**src/rtl/muldiv_unit.sv**
```systemverilog
// Iterative multiply/divide unit with architectural HI/LO registers.
// One product/quotient bit per cycle behind a start/busy/done handshake.
module muldiv_unit #(
  parameter int unsigned WIDTH = 32
) (
  input  logic             clk,
  input  logic             reset,
  input  logic             start_i,
  input  logic [2:0]       op_i,
  input  logic [WIDTH-1:0] a_i,
  input  logic [WIDTH-1:0] b_i,
  output logic             busy_o,
  output logic             done_o,
  output logic             div_by_zero_o,
  output logic [WIDTH-1:0] hi_o,
  output logic [WIDTH-1:0] lo_o
);

  localparam int unsigned CntW = $clog2(WIDTH + 1);

  localparam logic [2:0] OpMult  = 3'd0;
  localparam logic [2:0] OpMultu = 3'd1;
  localparam logic [2:0] OpDiv   = 3'd2;
  localparam logic [2:0] OpDivu  = 3'd3;
  localparam logic [2:0] OpMthi  = 3'd4;
  localparam logic [2:0] OpMtlo  = 3'd5;

  typedef enum logic [0:0] {StIdle, StRun} state_e;

  state_e               state_q, state_d;
  logic [CntW-1:0]      cnt_q, cnt_d;
  logic [2*WIDTH-1:0]   acc_q, acc_d;
  logic [WIDTH-1:0]     opnd_q, opnd_d;
  logic [WIDTH-1:0]     a_raw_q, a_raw_d;
  logic [WIDTH-1:0]     hi_q, hi_d;
  logic [WIDTH-1:0]     lo_q, lo_d;
  logic                 is_div_q, is_div_d;
  logic                 res_neg_q, res_neg_d;
  logic                 rem_neg_q, rem_neg_d;
  logic                 dbz_q, dbz_d;
  logic                 done_q, done_d;
  logic                 dbz_out_q, dbz_out_d;

  // Operand preparation for an accepted request
  logic             op_signed, op_div, a_neg, b_neg;
  logic [WIDTH-1:0] a_mag, b_mag;

  assign op_signed = (op_i == OpMult) || (op_i == OpDiv);
  assign op_div    = (op_i == OpDiv) || (op_i == OpDivu);
  assign a_neg     = op_signed & a_i[WIDTH-1];
  assign b_neg     = op_signed & b_i[WIDTH-1];
  assign a_mag     = a_neg ? (~a_i + 1'b1) : a_i;
  assign b_mag     = b_neg ? (~b_i + 1'b1) : b_i;

  // Multiply step: acc = {partial product, remaining multiplier bits}
  logic [WIDTH:0]     mul_sum;
  logic [2*WIDTH-1:0] mul_next;

  assign mul_sum  = {1'b0, acc_q[2*WIDTH-1:WIDTH]} + (acc_q[0] ? {1'b0, opnd_q} : '0);
  assign mul_next = {mul_sum, acc_q[WIDTH-1:1]};

  // Restoring divide step: acc = {remainder, dividend bits shifting into quotient}
  logic [WIDTH:0]     div_shift, div_diff;
  logic               div_qbit;
  logic [WIDTH-1:0]   div_rem;
  logic [2*WIDTH-1:0] div_next;

  assign div_shift = acc_q[2*WIDTH-1:WIDTH-1];
  assign div_diff  = div_shift - {1'b0, opnd_q};
  assign div_qbit  = ~div_diff[WIDTH];
  assign div_rem   = div_qbit ? div_diff[WIDTH-1:0] : div_shift[WIDTH-1:0];
  assign div_next  = {div_rem, acc_q[WIDTH-2:0], div_qbit};

  logic [2*WIDTH-1:0] iter_next, prod_fix;
  logic [WIDTH-1:0]   quo, rem;

  assign iter_next = is_div_q ? div_next : mul_next;
  assign prod_fix  = res_neg_q ? (~iter_next + 1'b1) : iter_next;
  assign quo       = iter_next[WIDTH-1:0];
  assign rem       = iter_next[2*WIDTH-1:WIDTH];

  always_comb begin
    state_d   = state_q;
    cnt_d     = cnt_q;
    acc_d     = acc_q;
    opnd_d    = opnd_q;
    a_raw_d   = a_raw_q;
    hi_d      = hi_q;
    lo_d      = lo_q;
    is_div_d  = is_div_q;
    res_neg_d = res_neg_q;
    rem_neg_d = rem_neg_q;
    dbz_d     = dbz_q;
    done_d    = 1'b0;
    dbz_out_d = 1'b0;

    unique case (state_q)
      StIdle: begin
        if (start_i) begin
          case (op_i)
            OpMult, OpMultu, OpDiv, OpDivu: begin
              acc_d     = {{WIDTH{1'b0}}, (op_div ? a_mag : b_mag)};
              opnd_d    = op_div ? b_mag : a_mag;
              a_raw_d   = a_i;
              is_div_d  = op_div;
              res_neg_d = a_neg ^ b_neg;
              rem_neg_d = a_neg;
              dbz_d     = op_div && (b_i == '0);
              cnt_d     = CntW'(WIDTH);
              state_d   = StRun;
            end
            OpMthi:  hi_d = a_i;
            OpMtlo:  lo_d = a_i;
            default: ;
          endcase
        end
      end
      StRun: begin
        acc_d = iter_next;
        cnt_d = cnt_q - 1'b1;
        // Last iteration: commit the sign-corrected result on this same edge
        if (cnt_q == CntW'(1)) begin
          state_d = StIdle;
          done_d  = 1'b1;
          if (!is_div_q) begin
            hi_d = prod_fix[2*WIDTH-1:WIDTH];
            lo_d = prod_fix[WIDTH-1:0];
          end else if (dbz_q) begin
            hi_d      = a_raw_q;
            lo_d      = '1;
            dbz_out_d = 1'b1;
          end else begin
            hi_d = rem_neg_q ? (~rem + 1'b1) : rem;
            lo_d = res_neg_q ? (~quo + 1'b1) : quo;
          end
        end
      end
      default: state_d = StIdle;
    endcase
  end

  always_ff @(posedge clk) begin
    if (reset) begin
      state_q   <= StIdle;
      cnt_q     <= '0;
      acc_q     <= '0;
      opnd_q    <= '0;
      a_raw_q   <= '0;
      hi_q      <= '0;
      lo_q      <= '0;
      is_div_q  <= 1'b0;
      res_neg_q <= 1'b0;
      rem_neg_q <= 1'b0;
      dbz_q     <= 1'b0;
      done_q    <= 1'b0;
      dbz_out_q <= 1'b0;
    end else begin
      state_q   <= state_d;
      cnt_q     <= cnt_d;
      acc_q     <= acc_d;
      opnd_q    <= opnd_d;
      a_raw_q   <= a_raw_d;
      hi_q      <= hi_d;
      lo_q      <= lo_d;
      is_div_q  <= is_div_d;
      res_neg_q <= res_neg_d;
      rem_neg_q <= rem_neg_d;
      dbz_q     <= dbz_d;
      done_q    <= done_d;
      dbz_out_q <= dbz_out_d;
    end
  end

  assign busy_o        = (state_q == StRun);
  assign done_o        = done_q;
  assign div_by_zero_o = dbz_out_q;
  assign hi_o          = hi_q;
  assign lo_o          = lo_q;

endmodule
```
**config.mk**
```make
export PLATFORM = asap7
export DESIGN_NAME = muldiv_unit
export DESIGN_NICKNAME = d
export VERILOG_FILES = /design/src/rtl/muldiv_unit.sv
export SDC_FILE = /design/constraint.sdc
export NUM_CORES = 1
export LEC_CHECK = 0
export BUFFER_PORTS_ARGS = -buffer_cell BUFx2_ASAP7_75t_R
export CORE_MARGIN = 1.5
export CORE_UTILIZATION = 63
export CORNER = TC
export CTS_CLUSTER_DIAMETER = 5
export DETAILED_ROUTE_END_ITERATION = 6
export PLACE_DENSITY = 0.85
export SETUP_SLACK_MARGIN = 5.0
export SLEW_MARGIN = 40
export SYNTH_ARGS = -nofsm -noshare
export SYNTH_HDL_FRONTEND = slang
export SYNTH_SLANG_ARGS = --single-unit
```
**constraint.sdc**
```tcl
# times in ps, capacitances in fF
create_clock -name clk -period 1100 [get_ports clk]
set_input_delay 220 -clock clk [delete_from_list [all_inputs] [get_ports clk]]
set_output_delay 220 -clock clk [all_outputs]
set_load 3 [all_outputs]
```
**asap7_excerpts/config.mk**
```make
# Excerpt of asap7/config.mk
# The design's config.mk overrides what is set with ?=.
export DONT_USE_CELLS          = *x1p*_ASAP7* *xp*_ASAP7*
export DONT_USE_CELLS          += SDF* ICG*
export IO_PLACER_H             ?= M4
export IO_PLACER_V             ?= M5
export MIN_ROUTING_LAYER       ?= M2
export MIN_CLK_ROUTING_LAYER   ?= M4
export MAX_ROUTING_LAYER       ?= M7
```
**asap7_excerpts/tech.lef**
```lef
# Excerpt of asap7/lef/asap7_tech_1x_201209.lef
LAYER M1
  TYPE ROUTING ;
  DIRECTION VERTICAL ;
  PITCH 0.036 ;
  WIDTH 0.018 ;
END M1
LAYER M2
  TYPE ROUTING ;
  DIRECTION HORIZONTAL ;
  WIDTH 0.018 ;
  PITCH 0.045 0.036 ;
END M2
LAYER M3
  TYPE ROUTING ;
  DIRECTION VERTICAL ;
  PITCH 0.036 ;
  WIDTH 0.018 ;
END M3
LAYER M4
  TYPE ROUTING ;
  DIRECTION HORIZONTAL ;
  PITCH 0.048 ;
  WIDTH 0.024 ;
END M4
LAYER M5
  TYPE ROUTING ;
  DIRECTION VERTICAL ;
  PITCH 0.048 ;
  WIDTH 0.024 ;
END M5
LAYER M6
  TYPE ROUTING ;
  DIRECTION HORIZONTAL ;
  PITCH 0.064 ;
  WIDTH 0.032 ;
END M6
LAYER M7
  TYPE ROUTING ;
  DIRECTION VERTICAL ;
  PITCH 0.064 ;
  WIDTH 0.032 ;
  TYPE ROUTING ;
  DIRECTION VERTICAL ;
END M7
# Excerpt of asap7/lef/asap7sc7p5t_28_R_1x_220121a.lef
SITE asap7sc7p5t
  CLASS CORE ;
  SIZE 0.054 BY 0.270 ;
END asap7sc7p5t
```
**asap7_excerpts/setRC.tcl**
```tcl
# Excerpt of asap7/setRC.tcl
# kohm/um and fF/um, for estimates until the routed wires are extracted.
set_layer_rc -layer M2 -resistance 4.62311E-02 -capacitance 1.84542E-01
set_layer_rc -layer M3 -resistance 3.63251E-02 -capacitance 1.53955E-01
set_layer_rc -layer M4 -resistance 2.03083E-02 -capacitance 1.89434E-01
set_layer_rc -layer M5 -resistance 1.93005E-02 -capacitance 1.71593E-01
set_layer_rc -layer M6 -resistance 1.18619E-02 -capacitance 1.76146E-01
set_layer_rc -layer M7 -resistance 1.25311E-02 -capacitance 1.47030E-01
set_wire_rc -signal -resistance 3.23151E-02 -capacitance 1.73323E-01
set_wire_rc -clock -resistance 5.13971E-02 -capacitance 1.44549E-01
```
**asap7_excerpts/cells.lib**
```liberty
/* Excerpt of the cell library that the flow read, with its values unchanged. It holds, for a
   selection of cell families, the type with the most instances after synthesis (run 1). It also
   covers part of the worst setup path after synthesis (run 1). Some of that path's arcs have their
   delay table, with only the index points near the path's slews and loads. Where several tables fit
   an arc's edges, the slowest sets its delay; tables that set no delay on this path are left out.
   The other tables are samples, cut to their first index points. All files have the units and
   conditions of the first. Other cells, attributes and tables are omitted. */
/* asap7/lib/NLDM/asap7sc7p5t_AO_RVT_TT_nldm_211120.lib.gz */
library (asap7sc7p5t_AO_RVT_TT_nldm_211120) {
  delay_model : table_lookup;
  capacitive_load_unit (1,ff);
  leakage_power_unit : "1pW";
  time_unit : "1ps";
  voltage_unit : "1V";
  nom_temperature : 25;
  nom_voltage : 0.7;
  operating_conditions (PVT_0P7V_25C) {
    process : 1;
    temperature : 25;
    voltage : 0.7;
  }
  lu_table_template (delay_template_7x7_x1) {
    variable_1 : input_net_transition;
    variable_2 : total_output_net_capacitance;
  }
  cell (AO21x1_ASAP7_75t_R) {
    area : 0.08748;
    leakage_power () {
      value : 121.333;
    }
    pin (Y) {
      direction : output;
      function : "(A1 * A2) + (B)";
      timing () {
        related_pin : "A2";
        timing_sense : positive_unate;
        timing_type : combinational;
        cell_rise (delay_template_7x7_x1) {
          index_1 ("10, 20, 40, 80");
          index_2 ("0.72, 1.44, 2.88");
          values ( \
            "18.3292, 21.6238, 27.6304", \
            "21.2231, 24.5057, 30.5382", \
            "25.2341, 28.6033, 34.7902", \
            "30.7877, 34.2057, 40.339" \
          );
        }
      }
    }
    pin (A1) {
      direction : input;
      capacitance : 0.556025;
    }
    pin (A2) {
      direction : input;
      capacitance : 0.57002;
    }
    pin (B) {
      direction : input;
      capacitance : 0.570737;
    }
  }
}
/* asap7/lib/NLDM/asap7sc7p5t_INVBUF_RVT_TT_nldm_220122.lib.gz */
library (asap7sc7p5t_INVBUF_RVT_TT_nldm_211120) {
  lu_table_template (delay_template_7x7_x1) {
    variable_1 : input_net_transition;
    variable_2 : total_output_net_capacitance;
  }
  cell (BUFx3_ASAP7_75t_R) {
    area : 0.08748;
    pin (Y) {
      direction : output;
      function : "A";
      timing () {
        related_pin : "A";
        timing_sense : positive_unate;
        timing_type : combinational;
        cell_fall (delay_template_7x7_x1) {
          index_1 ("20, 40");
          index_2 ("2.88, 5.76, 11.52");
          values ( \
            "24.2364, 27.9728, 34.4761", \
            "30.5576, 34.4179, 41.1153" \
          );
        }
      }
    }
    pin (A) {
      direction : input;
      capacitance : 0.62959;
    }
  }
}
/* asap7/lib/NLDM/asap7sc7p5t_OA_RVT_TT_nldm_211120.lib.gz */
library (asap7sc7p5t_OA_RVT_TT_nldm_211120) {
  lu_table_template (delay_template_7x7_x1) {
    variable_1 : input_net_transition;
    variable_2 : total_output_net_capacitance;
  }
  cell (OA211x2_ASAP7_75t_R) {
    area : 0.11664;
    pin (Y) {
      direction : output;
      function : "(A1 * B * C) + (A2 * B * C)";
      timing () {
        related_pin : "B";
        timing_sense : positive_unate;
        timing_type : combinational;
        when : "(A1 * !A2 * C)";
        cell_rise (delay_template_7x7_x1) {
          index_1 ("20, 40");
          index_2 ("1.44, 2.88");
          values ( \
            "30.5514, 34.6914", \
            "35.2752, 39.3389" \
          );
        }
      }
    }
    pin (A1) {
      direction : input;
      capacitance : 0.488092;
    }
    pin (A2) {
      direction : input;
      capacitance : 0.516908;
    }
    pin (B) {
      direction : input;
      capacitance : 0.393812;
    }
    pin (C) {
      direction : input;
      capacitance : 0.404454;
    }
  }
}
/* asap7/lib/NLDM/asap7sc7p5t_SEQ_RVT_TT_nldm_220123.lib */
library (asap7sc7p5t_SEQ_RVT_TT_nldm_220123) {
  power_lut_template (passive_power_template_7x1) {
    variable_1 : input_transition_time;
  }
  cell (DFFHQNx1_ASAP7_75t_R) {
    area : 0.2916;
    leakage_power () {
      value : 229.737;
    }
    pin (QN) {
      direction : output;
      function : "IQN";
    }
    pin (CLK) {
      direction : input;
      capacitance : 0.474736;
      internal_power () {
        when : "(!D * !QN)";
        fall_power (passive_power_template_7x1) {
          index_1 ("5, 10, 20");
          values ( \
            "0.573837, 0.570405, 0.564506" \
          );
        }
      }
    }
    pin (D) {
      direction : input;
      capacitance : 0.558822;
    }
    ff (IQN,IQNN) {
      clocked_on : "CLK";
      next_state : "!D";
    }
  }
}
/* asap7/lib/NLDM/asap7sc7p5t_SIMPLE_RVT_TT_nldm_211120.lib.gz */
library (asap7sc7p5t_SIMPLE_RVT_TT_nldm_211120) {
  lu_table_template (delay_template_7x7_x1) {
    variable_1 : input_net_transition;
    variable_2 : total_output_net_capacitance;
  }
  cell (AND2x2_ASAP7_75t_R) {
    area : 0.08748;
    leakage_power () {
      value : 149.786;
    }
    pin (Y) {
      direction : output;
      function : "(A * B)";
    }
    pin (A) {
      direction : input;
      capacitance : 0.483326;
    }
    pin (B) {
      direction : input;
      capacitance : 0.526322;
    }
  }
  cell (AND3x1_ASAP7_75t_R) {
    area : 0.08748;
    pin (Y) {
      direction : output;
      function : "(A * B * C)";
      timing () {
        related_pin : "A";
        timing_sense : positive_unate;
        timing_type : combinational;
        cell_rise (delay_template_7x7_x1) {
          index_1 ("20, 40");
          index_2 ("0.72, 1.44, 2.88");
          values ( \
            "26.0651, 29.7847, 36.242", \
            "30.938, 34.7693, 41.3084" \
          );
        }
      }
    }
    pin (A) {
      direction : input;
      capacitance : 0.589755;
    }
    pin (B) {
      direction : input;
      capacitance : 0.553015;
    }
    pin (C) {
      direction : input;
      capacitance : 0.55229;
    }
  }
  cell (OR3x1_ASAP7_75t_R) {
    area : 0.08748;
    pin (Y) {
      direction : output;
      function : "(A) + (B) + (C)";
      timing () {
        related_pin : "C";
        timing_sense : positive_unate;
        timing_type : combinational;
        cell_fall (delay_template_7x7_x1) {
          index_1 ("5, 10");
          index_2 ("0.72, 1.44");
          values ( \
            "27.9606, 31.5357", \
            "29.074, 32.6708" \
          );
        }
      }
    }
    pin (A) {
      direction : input;
      capacitance : 0.591509;
    }
    pin (B) {
      direction : input;
      capacitance : 0.553062;
    }
    pin (C) {
      direction : input;
      capacitance : 0.553348;
    }
  }
  cell (XNOR2x2_ASAP7_75t_R) {
    area : 0.16038;
    pin (Y) {
      direction : output;
      function : "(A * B) + (!A * !B)";
      timing () {
        related_pin : "B";
        timing_sense : negative_unate;
        timing_type : combinational;
        when : "!A";
        cell_fall (delay_template_7x7_x1) {
          index_1 ("10, 20");
          index_2 ("1.44, 2.88");
          values ( \
            "35.6131, 39.2336", \
            "38.2382, 41.883" \
          );
        }
      }
    }
    pin (A) {
      direction : input;
      capacitance : 0.972655;
    }
    pin (B) {
      direction : input;
      capacitance : 0.940348;
    }
  }
}
```
[Cells and area after synthesis (run 1), for the excerpt's cell types]
Cells by type
  AND2x2: number 252, area of all instances 22.045 µm²
  AO21x1: number 231, area of all instances 20.208 µm²
  DFFHQNx1: number 205, area of all instances 59.778 µm²
  XNOR2x2: number 199, area of all instances 31.916 µm²
  OA211x2: number 122, area of all instances 14.230 µm²
  AND3x1: number 117, area of all instances 10.235 µm²
  OR3x1: number 83, area of all instances 7.261 µm²
  BUFx3: number 25, area of all instances 2.187 µm²
  types not in the excerpt (46): number 1459, area of all instances 157.960 µm²
  total: number 2693, area of all instances 325.819 µm²

[Worst setup path after synthesis (run 1), arc by arc]
Ideal clock, no wire load.
Start of the path
  kind: reg2reg
  launch clock arrival: 0.0 ps
Arcs
  DFFHQNx1: timing arc CLK->QN, edges rise->fall, slew at the input 0.0 ps, fanout 5, load 2.85 fF, cell delay 57.0 ps
  BUFx3: timing arc A->Y, edges fall->fall, slew at the input 34.8 ps, fanout 10, load 7.29 fF, cell delay 34.5 ps
  BUFx3: timing arc A->Y, edges fall->fall, slew at the input 21.3 ps, fanout 10, load 9.20 fF, cell delay 32.3 ps
  BUFx2: timing arc A->Y, edges fall->fall, slew at the input 25.1 ps, fanout 10, load 6.99 fF, cell delay 35.8 ps
  BUFx3: timing arc A->Y, edges fall->fall, slew at the input 27.9 ps, fanout 10, load 9.10 fF, cell delay 34.3 ps
  BUFx2: timing arc A->Y, edges fall->fall, slew at the input 25.0 ps, fanout 10, load 7.72 fF, cell delay 37.0 ps
  BUFx2: timing arc A->Y, edges fall->fall, slew at the input 30.2 ps, fanout 10, load 7.08 fF, cell delay 37.7 ps
  OR3x1: timing arc B->Y, edges fall->fall, slew at the input 28.2 ps, fanout 2, load 2.54 fF, cell delay 41.0 ps
  FAx1: timing arc B->CON, edges fall->rise, slew at the input 24.6 ps, fanout 2, load 1.56 fF, cell delay 33.5 ps
  INVx1: timing arc A->Y, edges rise->fall, slew at the input 52.6 ps, fanout 3, load 1.71 fF, cell delay 21.1 ps
  OA21x2: timing arc A2->Y, edges fall->fall, slew at the input 23.5 ps, fanout 1, load 0.55 fF, cell delay 27.2 ps
  OR3x1: timing arc C->Y, edges fall->fall, slew at the input 8.6 ps, fanout 2, load 0.95 fF, cell delay 29.9 ps
  [... 2 more ...]
  AO21x1: timing arc A1->Y, edges fall->fall, slew at the input 21.1 ps, fanout 1, load 0.96 fF, cell delay 25.8 ps
  XOR2x2: timing arc B->Y, edges fall->rise, slew at the input 11.6 ps, fanout 1, load 0.44 fF, cell delay 32.2 ps
  AO221x1: timing arc A2->Y, edges rise->rise, slew at the input 8.5 ps, fanout 1, load 0.54 fF, cell delay 26.0 ps
  OR3x1: timing arc C->Y, edges rise->rise, slew at the input 12.2 ps, fanout 1, load 0.53 fF, cell delay 15.9 ps
  BUFx2: timing arc A->Y, edges rise->rise, slew at the input 8.4 ps, fanout 7, load 5.21 fF, cell delay 26.6 ps
  OA211x2: timing arc B->Y, edges rise->rise, slew at the input 26.5 ps, fanout 1, load 0.57 fF, cell delay 29.6 ps
  AND4x2: timing arc D->Y, edges rise->rise, slew at the input 10.7 ps, fanout 4, load 3.80 fF, cell delay 44.1 ps
  AND3x1: timing arc A->Y, edges rise->rise, slew at the input 27.6 ps, fanout 4, load 2.24 fF, cell delay 35.3 ps
  AO21x1: timing arc A2->Y, edges rise->rise, slew at the input 25.9 ps, fanout 1, load 0.94 fF, cell delay 23.4 ps
  XNOR2x2: timing arc B->Y, edges rise->fall, slew at the input 13.2 ps, fanout 1, load 0.54 fF, cell delay 34.2 ps
  AO222x2: timing arc B1->Y, edges fall->fall, slew at the input 9.1 ps, fanout 1, load 1.07 fF, cell delay 41.3 ps
  OAI22x1: timing arc A1->Y, edges fall->rise, slew at the input 14.4 ps, fanout 1, load 0.56 fF, cell delay 11.9 ps
End of the path
  data arrival time: 824.1 ps
  required time: 1080.0 ps
  path slack: 255.9 ps

==> impl_metrics.yaml, run 1 <==
outcome:
  status: "complete, no violations"
setup_path:
  worst-path-max-fanout: 27
  endpoint_kind: "flip-flop"
  r2r_cells: 15
  critPathLaunchType: "flip-flop"
  worstSetupPathType: "reg -> reg"
  cpMaxStageDelayCell: "DFFHQNx1"
  required_ps: 1174
  cp.arrival_ps: 936
  crit_buf_inv: 1
  cp_num_cells: 15
  rrSetupSlack_ps: 238
  crit_chain: "INVx1 > NAND2x1 > AND2x2 > AOI221x1 > NAND2x1 > OA21x2 > XNOR2x2 > AO211x2 > AND4x1 > AND4x2 > AND3x1 > AO21x1 > XNOR2x2 > AO222x2 > OAI22x1"
  crit_family: "simple AND/OR/NAND/NOR gates"
  max_stage_delay_ps: 91
global_route:
  top_usage_layer: "M2"
  grt_max_degree: 78
  use_m3_pct: 32.07
  grt_pass1_wl_um: 13320
  grt-ovfl-total: 0
  globalRoutem4Util_pct: 4.601
  grt.total_usage_pct: 15.49
  use_m2_pct: 35.41
  grt_pass1_vias: 23407
worst_hold_path:
  hp-class: "reg -> reg"
  min_path_cells: 1
routing:
  wl_per_cell_um: 3.151
  antenna_left: 0
  wl_m4_um: 1450
  drt_drc_violations_left: 0
  vias: 27294
  wl_m2_um: 2841
  routed_via_density: 9.540
  m3_length_um: 4399
  drtIter0Drc: 857
  routed_wl_um: 9015
  dr.pass1.iters: 4
timing:
  hold_viol: 0
  setup_tns_ps: 0
  max_clock_freq_mhz: 1160
  drv_slew: 0
  layout_min_cycle_time_ps: 862.2
  finalCritPeriodShare_pct: 78.38
  worst_hold_slack_ps: 58.93
  tightest_slew_ps: 196.4
  finClkSkew_ps: 12.01
  rsz0062_at_grt: "no"
  slew_headroom_pct: 38.61
  setup_viol: 0
floorplanning:
  ios: 137
  die_x_um: 25.74
  dieHeight_um: 25.74
  rows: 83
  start_util_pct: 64.10
  dieArea_um2: 662.6
  coreArea_um2: 508.3
clocking:
  postCtsSetupBuffers: 0
  cts-resized-gates: 0
  clk_pin_slew_ps: 13
  clkSinkCount: 205
  cts_max_level: 1
  ctsRootBufferMaster: "BUFx8"
  numCtsBuffers: 30
  clk_latency_ps: 102
  cts_tree: "done"
  clock_path_buffers: 3
  postCtsHoldBufs: 0
final_layout:
  drive_above_1_share_pct: 45.08
  fill_cells: 2394
  regArea_um2: 59.88
  antenna-diode-count: 0
  fin_nets: 2743
  multiInputGateArea_um2: 240.0
  area_delta_synth_final_pct: 5.625
synthesis:
  yosysWarnings: 1
  synth_top_cell_by_area: "DFFHQNx1"
  syn_nets: 2765
  synth.distinct_cells: 54
  synth_common_cells: "252 x AND2x2, 231 x AO21x1, 205 x DFFHQNx1, 199 x XNOR2x2, 182 x BUFx2"
  ys_seq_elements: 205
  yosysTopAreaCellShare_pct: 18.35
  netlist_top_cells_area: "DFFHQNx1 18%, XNOR2x2 9.8%, AND2x2 6.8%"
  synth_most_common_cell: "AND2x2"
  syn-instance-count: 2693
  synth_ff_type: "DFFHQNx1"
  synth_seq_area_share_pct: 18.35
  syn_avg_cell_area_um2: 0.1210
  syn_area_um2: 325.8
  synthArstFlopShare_pct: 0
power:
  swShare_pct: 33.83
  peakVddDrop_v: 0.001472
  power.internal_uw: 614.9
  p_seq_share_pct: 27.8
  leakage_uw: 0.3396
  power.switching_uw: 314.6
  pwr-share-comb_pct: 32.1
  powerDensity_nw_per_um2: 2702
  power_frac_clock_pct: 40.1
place:
  port_buffers: 136
  gp_congestion: 0.6499
  dp_hpwl_um: 6804
flow_run:
  drv_cap: 0
==> layout make-up <==
class	instances	share of cell area (%)
inverters	178	2.288
multi-input cells	2084	69.74
clock buffers	36	3.262
clock inverters	20	1.470
well taps	166	1.407
flip-flops and latches	205	17.40
repair buffers	172	4.436
==> per-layer routing <==
layer / share of wire (%) / vias up
M7: 0 / -
M6: 0.11 / 0
M5: 3.5 / 11
M4: 16 / 339
M3: 49 / 2727
M2: 32 / 14579
M1: - / 9638
==> metrics by stage <==
step                util [%]  cell area, µm²  instances  power (µW)  worst slack, ps
finish                 67.71           344.1       2861       929.9            237.9
global route           67.71           344.1       2861       945.6            224.4
global placement       63.82           324.4       2788       546.2            276.6
detailed placement     64.22           326.4       2798       551.6            267.7
CTS                    67.42           342.7       2854       918.9            263.7
floorplan                  -           325.8       2693       516.9            255.9
==> state kept, by name, indices dropped and copies added (netlist names), 6 cells and up <==
name     count
acc_q       64
opnd_q      32
a_raw_q     32
hi_o        32
lo_o        32
cnt_q        6
==> worst paths after layout <==
check	from	to
setup / recovery	acc_q[46]$_SDFFE_PP0P_	hi_o[27]$_SDFFE_PP0P_
hold / removal	lo_o[29]$_SDFFE_PP0P_	lo_o[29]$_SDFFE_PP0P_
setup reg to reg	acc_q[46]$_SDFFE_PP0P_	hi_o[27]$_SDFFE_PP0P_
hold reg to reg	lo_o[29]$_SDFFE_PP0P_	lo_o[29]$_SDFFE_PP0P_
==> power groups by stage <==
| stage | Sequential (µW) | Combinational, µW | Clock (µW) |
|---|---|---|---|
| 6_report | 258 | 299 | 373 |
| 5_1_grt | 259 | 305 | 382 |
| 4_1_cts | 258 | 289 | 372 |
| 3_5_place_dp | 264 | 288 | 0 |
| 3_3_place_gp | 263 | 283 | 0 |
| 2_1_floorplan | 252 | 264 | 0 |
==> cells in the final DEF (no fill, tap or decap), types with 32 or more instances in the layout <==
cell type  count
AND3x1       117
OA21x2       123
AO221x1       54
AO32x1        34
OAI22x1       54
XOR2x2        48
OA211x2      122
DFFHQNx1     201
NOR2x1       121
AND4x1        40
BUFx16f       32
INVx1        172
AND2x2       252
OR2x2         82
AOI211x1      34
XNOR2x2      199
OA222x2       42
OR3x1         83
AO21x1       230
NAND2x1      125
BUFx2        135
OAI21x1       60
==> cells by family after synthesis <==
group	after synthesis	share of synthesized area, %
flops	205	18.35
fa+ha+maj	23	0.9710
simple gates	908	25.85
compound gates	890	33.82
buf+inv	404	7.997
xor+xnor	263	13.02
(Power assumes the default switching activity.)
==> run 2, diff against run 1 <==
Settings changed: ABC_AREA set to 1.
Clock period 1100 ps to 880 ps, I/O delays scaled along.
==> run 2 against run 1 <==
  * Wire length is 16% higher
  * Clock power grew 55%
  * Sequential share of layout area down 1.6 points
  * Synthesized cell count increased by 21%
  * Setup slack worse by 75 ps
  * Utilization up 1.6 points
  * Cell count up 23%
  * Register-to-register slack got worse by 75 ps
  * Critical endpoint is now hi_o[13]$_SDFFE_PP0P_
  * Sequential cell count did not move
  * Largest cell class unchanged
  * Via count grew 10%
  * Sequential power rose by 21%
==> impl_metrics.yaml, run 2 <==
setup_path:
  startpoint: "acc_q[31]$_SDFFE_PP0P_"
  max_stage_delay_ps: 85
  cp.arrival_ps: 795
  cp_common_cell: "OAI21x1"
  required_ps: 958
  endpoint_kind: "flip-flop"
  worstSetupPathType: "reg -> reg"
  rrSetupSlack_ps: 162
  critPathLaunchType: "flip-flop"
  crit_path_end: "hi_o[13]$_SDFFE_PP0P_"
  crit_chain: "INVx1 > NOR2x1 > FAx1 > INVx1 > NOR2x1 > OAI21x1 > OAI21x1 > NAND2x1 > AOI21x1 > OAI21x1 > NAND2x2 > NOR2x1 > OAI21x1 > INVx2 > NAND2x1 > NOR2x1 > NAND2x1 > NAND2x1 > XOR2x2 > AOI21x1 > OAI21x1 > AOI21x1"
  worst-path-max-fanout: 31
  r2r_cells: 22
  timing.rr.end: "hi_o[13]$_SDFFE_PP0P_"
  cpMaxStageDelayCell: "NAND2x2"
  rr_startpoint: "acc_q[31]$_SDFFE_PP0P_"
power:
  peakVddDrop_v: 0.001729
  swShare_pct: 33.23
  powerDensity_nw_per_um2: 3364
  power_frac_clock_pct: 45.5
  pwr-share-comb_pct: 29.9
  p_seq_share_pct: 24.6
  leakage_uw: 0.3830
  power.internal_uw: 850.5
  power.switching_uw: 423.4
worst_hold_path:
  hp-class: "reg -> reg"
  min_path_cells: 1
timing:
  finalCritPeriodShare_pct: 81.55
  tightest_slew_ps: 216.8
  max_clock_freq_mhz: 1393
  drv_slew: 0
  finClkSkew_ps: 10.94
  rsz0062_at_grt: "no"
  worst_hold_slack_ps: 55.82
  setup_viol: 0
  setup_tns_ps: 0
  slew_headroom_pct: 32.25
  hold_viol: 0
  fin_ws_ps: 162.4
  layout_min_cycle_time_ps: 717.6
global_route:
  grt_max_degree: 79
  grt_pass1_wl_um: 15170
  grt.total_usage_pct: 17.24
  grt-ovfl-total: 0
  grt_pass1_vias: 26264
place:
  place_inst: 3445
  dp_hpwl_um: 8352
  dpl_worst_slack_ps: 176.8
  gp_congestion: 0.7135
  port_buffers: 136
  placed_cell_area_um2: 357.4
routing:
  vias: 30134
  antenna_left: 0
  routed_wl_um: 10450
  wl_per_cell_um: 2.968
  drt_drc_violations_left: 0
  routed_via_density: 8.556
  drtIter0Drc: 676
  dr.pass1.iters: 5
synthesis:
  yosysWarnings: 1
  synth_seq_area_share_pct: 17.09
  synth_top_cell_by_area: "DFFHQNx1"
  synth_ff_type: "DFFHQNx1"
  ys_seq_elements: 205
  synth_most_common_cell: "INVx1"
  synth.distinct_cells: 43
  synth_common_cells: "456 x INVx1, 365 x NAND2x1, 356 x NOR2x1, 294 x AOI21x1, 262 x AO21x1"
  netlist_top_cells_area: "DFFHQNx1 17%, AOI21x1 9.8%, NAND2x1 9.1%"
  synthArstFlopShare_pct: 0
  syn_avg_cell_area_um2: 0.1073
  syn_area_um2: 349.8
  syn-instance-count: 3261
  syn_nets: 3333
  yosysTopAreaCellShare_pct: 17.09
floorplanning:
  start_util_pct: 63.98
  coreArea_um2: 546.7
  ios: 137
  dieHeight_um: 26.56
  die_x_um: 26.56
  dieArea_um2: 705.5
  rows: 86
clocking:
  clk_pin_slew_ps: 12
  clock_path_buffers: 3
  cts_tree: "done"
  cts_max_level: 2
  postCtsHoldBufs: 0
  clk_latency_ps: 96
  ctsRootBufferMaster: "BUFx8"
  clkSinkCount: 205
  numCtsBuffers: 38
  cts-resized-gates: 0
  postCtsSetupBuffers: 0
final_layout:
  design_area_um2: 378.7
  drive_above_1_share_pct: 25.28
  top_register: "acc_q"
  fin_nets: 3393
  final_cell_count_no_fill: 3522
  layout.cells.most_common_list: "448 x INVx1, 365 x NAND2x1, 356 x NOR2x1, 294 x AOI21x1, 262 x AO21x1"
  antenna-diode-count: 0
  final_common_cell: "INVx1"
  largest_reg_flops: 64
  area_delta_synth_final_pct: 8.287
outcome:
  status: "complete, no violations"
flow_run:
  drv_cap: 0
[run 2: worst min path at each step]
stage / from / endpoint / slack, ps
2_1_floorplan: a_raw_q[3]$_SDFFE_PP0P_ / a_raw_q[3]$_SDFFE_PP0P_ / 50
3_3_place_gp: a_raw_q[3]$_SDFFE_PP0P_ / a_raw_q[3]$_SDFFE_PP0P_ / 53
3_5_place_dp: a_raw_q[3]$_SDFFE_PP0P_ / a_raw_q[3]$_SDFFE_PP0P_ / 56
4_1_cts: a_raw_q[3]$_SDFFE_PP0P_ / a_raw_q[3]$_SDFFE_PP0P_ / 55
5_1_grt: a_raw_q[3]$_SDFFE_PP0P_ / a_raw_q[3]$_SDFFE_PP0P_ / 57
6_report: a_raw_q[3]$_SDFFE_PP0P_ / a_raw_q[3]$_SDFFE_PP0P_ / 56
[run 2: through the flow]
step | util, % | power [µW]
global placement | 64.85 | 678.6
floorplan | - | 631.3
global route | 69.28 | 1294
CTS | 68.82 | 1260
finish | 69.28 | 1274
detailed placement | 65.37 | 687.0
[run 2: layout make-up]
cell class	instances	area (µm²)
fill	2599	167.9
inverter	469	20.89
tap	172	5.016
sequential	205	59.82
timing repair buffer	173	16.96
clock buffer	58	16.49
clock inverter	11	2.333
multi-input combinational	2434	257.2
[run 2: power by group through the flow]
stage	registers, µW	logic, µW	clock network [µW]
6_report	313	381	580
3_3_place_gp	319	360	0
4_1_cts	313	369	578
2_1_floorplan	314	317	0
5_1_grt	314	390	591
3_5_place_dp	319	368	0
[run 2: kinds of logic after synthesis]
group	share of synthesized area (%)
XOR/XNOR	7.641
adder cells (fa/ha/maj)	0.1542
flip-flops	17.09
buffers and inverters	9.363
AO/OA/AOI/OAI	35.55
AND/OR/NAND/NOR	30.21
[run 2: critical path: cells and delay by family (launching register included)]
kind                     cells  cell delay, ps
flip-flops                   1              66
XOR/XNOR                     1              38
buffers and inverters        3              80
AO/OA/AOI/OAI                8             159
AND/OR/NAND/NOR              9             307
adder cells (fa/ha/maj)      1              37
[run 2: metal layers]
layer	GRT usage, %	wire length [µm]	share of wire, %	vias up
M1	-	-	-	10829
M6	0.1227	26	0.25	0
M4	7.343	1894	18	405
M5	5.537	509	4.9	19
M3	34.67	4974	48	3165
M7	0	0	0	-
M2	36.39	3047	29	15716
==> run 3, diff against run 2 <==
Settings changed: CORE_UTILIZATION 63 to 57, PLACE_DENSITY 0.85 to 0.81.
Clock period 880 ps to 600 ps, I/O delays scaled along.
==> run 3 against run 2 <==
  * The flow now finishes with violations (negative setup slack)
  * Hold slack lost 2.5 ps
  * Clock power increased by 38%
  * First-iteration DRC count shrank 7.5%
  * Critical path depth shrank 1
  * Non-clock buffer count grew 268
  * Sequential share of layout area fell by 0.99 points
  * Combinational power grew 62%
  * Critical path type unchanged
  * Largest cell class unchanged
  * Largest power group unchanged
==> impl_metrics.yaml, run 3 (same netlist as run 2, synthesis figures left out) <==
floorplanning:
  die_x_um: 27.77
  coreArea_um2: 607.7
  dieArea_um2: 771.2
  start_util_pct: 57.56
  ios: 137
  rows: 91
  dieHeight_um: 27.77
clocking:
  cts_tree: "done"
  ctsRootBufferMaster: "BUFx8"
  clock_path_buffers: 3
  clk_latency_ps: 95
  clk_pin_slew_ps: 11
  numCtsBuffers: 38
  postCtsHoldBufs: 0
  clkSinkCount: 205
  cts_max_level: 2
place:
  port_buffers: 136
  dp_hpwl_um: 8674
  placed_cell_area_um2: 373.5
  gp_congestion: 0.6785
worst_hold_path:
  hp-class: "reg -> reg"
  holdCritStartpoint: "a_raw_q[3]$_SDFFE_PP0P_"
setup_path:
  crit_buf_inv: 3
  cp_common_cell: "OAI21x1"
  required_ps: 674
  endpoint_kind: "flip-flop"
  worstSetupPathType: "reg -> reg"
  startpoint: "acc_q[52]$_SDFFE_PP0P_"
  max_stage_delay_ps: 70
  rr_startpoint: "acc_q[52]$_SDFFE_PP0P_"
  critPathLaunchType: "flip-flop"
  crit_chain: "XNOR2x2 > NAND2x1 > NOR2x2 > INVx3 > NOR2x1 > NAND2x1 > AOI21x1 > OAI21x1 > BUFx3 > AOI21x1 > OAI21x1 > NOR2x2 > NAND3x1 > INVx1 > AND3x1 > NAND2x1 > OAI21x1 > AND2x2 > NOR2x1 > OAI21x1 > AOI21x1"
  cpMaxStageDelayCell: "DFFHQNx1"
  crit_family: "simple AND/OR/NAND/NOR gates"
  worst-path-max-fanout: 7
  cp.arrival_ps: 675
timing:
  rsz0062_at_grt: "yes"
  finalCritPeriodShare_pct: 100.2
  finClkSkew_ps: 9.912
  layout_min_cycle_time_ps: 601.3
  max_clock_freq_mhz: 1663
  worst_hold_slack_ps: 53.32
  slew_headroom_pct: 39.34
  fin_ws_ps: -1.297
  setup_viol: 1
  tightest_slew_ps: 194.1
  hold_viol: 0
  drv_slew: 0
flow_run:
  drv_cap: 0
outcome:
  violations: "negative setup slack"
  status: "complete, but fails checks"
final_layout:
  drive_above_1_share_pct: 32.61
  antenna-diode-count: 0
  design_area_um2: 404.2
  final_common_cell: "INVx1"
  top_register: "acc_q"
  area_delta_synth_final_pct: 15.56
  fin_nets: 3661
  fill_cells: 2914
  largest_reg_flops: 64
  layout.cells.most_common_list: "432 x INVx1, 342 x NAND2x1, 340 x NOR2x1, 294 x AOI21x1, 262 x BUFx3"
global_route:
  grt.total_usage_pct: 16.29
  grt_max_degree: 89
  grt-ovfl-total: 0
  grt_pass1_wl_um: 15520
  grt_pass1_vias: 26561
routing:
  routed_wl_um: 10970
  vias: 31119
  antenna_left: 0
  dr.pass1.iters: 4
  drt_drc_violations_left: 0
  wl_per_cell_um: 2.887
  drtIter0Drc: 625
  routed_via_density: 8.189
power:
  peakVddDrop_v: 0.002427
  powerDensity_nw_per_um2: 4634
  leakage_uw: 0.4375
-- run 3: cell count changes in the layout (fill, tap and decap cells not counted), sizes merged --
cell / previous run / this run
BUF: 231 / 499
CKINVDC: 5 / 1
INV: 475 / 479
-- run 3: through the flow --
stage | TNS [ps] | cells | total power [µW] | setup WS, ps | utilization, %
detailed placement | -23.92 | 3632 | 1033 | -9.524 | 61.46
global route | -140.3 | 3800 | 1903 | -14.44 | 66.51
global placement | -7.411 | 3626 | 1027 | -3.567 | 61.17
CTS | 0 | 3731 | 1831 | 3.657 | 64.87
finish | -1.297 | 3800 | 1873 | -1.297 | 66.51
floorplan | 0 | 3261 | 926.1 | 5.189 | -
-- run 3: layer usage --
metal	global-route usage (%)	wire (µm)
M7	0.1598	15
M6	0.008003	9
M5	4.684	490
M4	6.795	1948
M3	31.84	5136
M2	36.23	3370
-- run 3: area by class of cell --
cell class | count | area, µm² | area share [%]
clock buffer | 58 | 15.69 | 3.882
clock inverter | 11 | 1.254 | 0.3102
inverter | 469 | 21.21 | 5.249
multi-input combinational | 2434 | 259.8 | 64.28
sequential | 205 | 59.85 | 14.81
tap | 182 | 5.307 | 1.313
timing repair buffer | 441 | 41.06 | 10.16
-- run 3: worst register-to-register path, stage delays in order, from the launching register on --
cell,delay (ps)
DFFHQNx1,70
XNOR2x2,49
NAND2x1,27
NOR2x2,25
INVx3,17
NOR2x1,14
NAND2x1,17
AOI21x1,16
OAI21x1,27
BUFx3,26
AOI21x1,15
OAI21x1,37
NOR2x2,31
NAND3x1,37
INVx1,31
AND3x1,31
NAND2x1,28
OAI21x1,19
AND2x2,26
NOR2x1,12
OAI21x1,13
AOI21x1,17
-- run 3: path summary, 6_finish.rpt --
| kind | cells after the start | slack, ps | end |
|---|---|---|---|
| max | 21 | -1 | hi_o[27]$_SDFFE_PP0P_ |
| min | 1 | 53 | a_raw_q[3]$_SDFFE_PP0P_ |
| max reg2reg | 21 | -1 | hi_o[27]$_SDFFE_PP0P_ |
| min reg2reg | 1 | 53 | a_raw_q[3]$_SDFFE_PP0P_ |
-- run 3: report_power, final --
| part | leakage (µW) | internal (µW) | switching [µW] |
|---|---|---|---|
| sequential | 0.0457 | 439 | 17.4 |
| clock | 0.0256 | 555 | 243 |
| combinational | 0.366 | 254 | 364 |
-- run 3: timing repair --
action,4_1_cts,5_1_grt
gates cloned,3,2
pin swaps,42,122
setup buffers,27,63
resized for setup,24,71
setup endpoints to repair,12,24
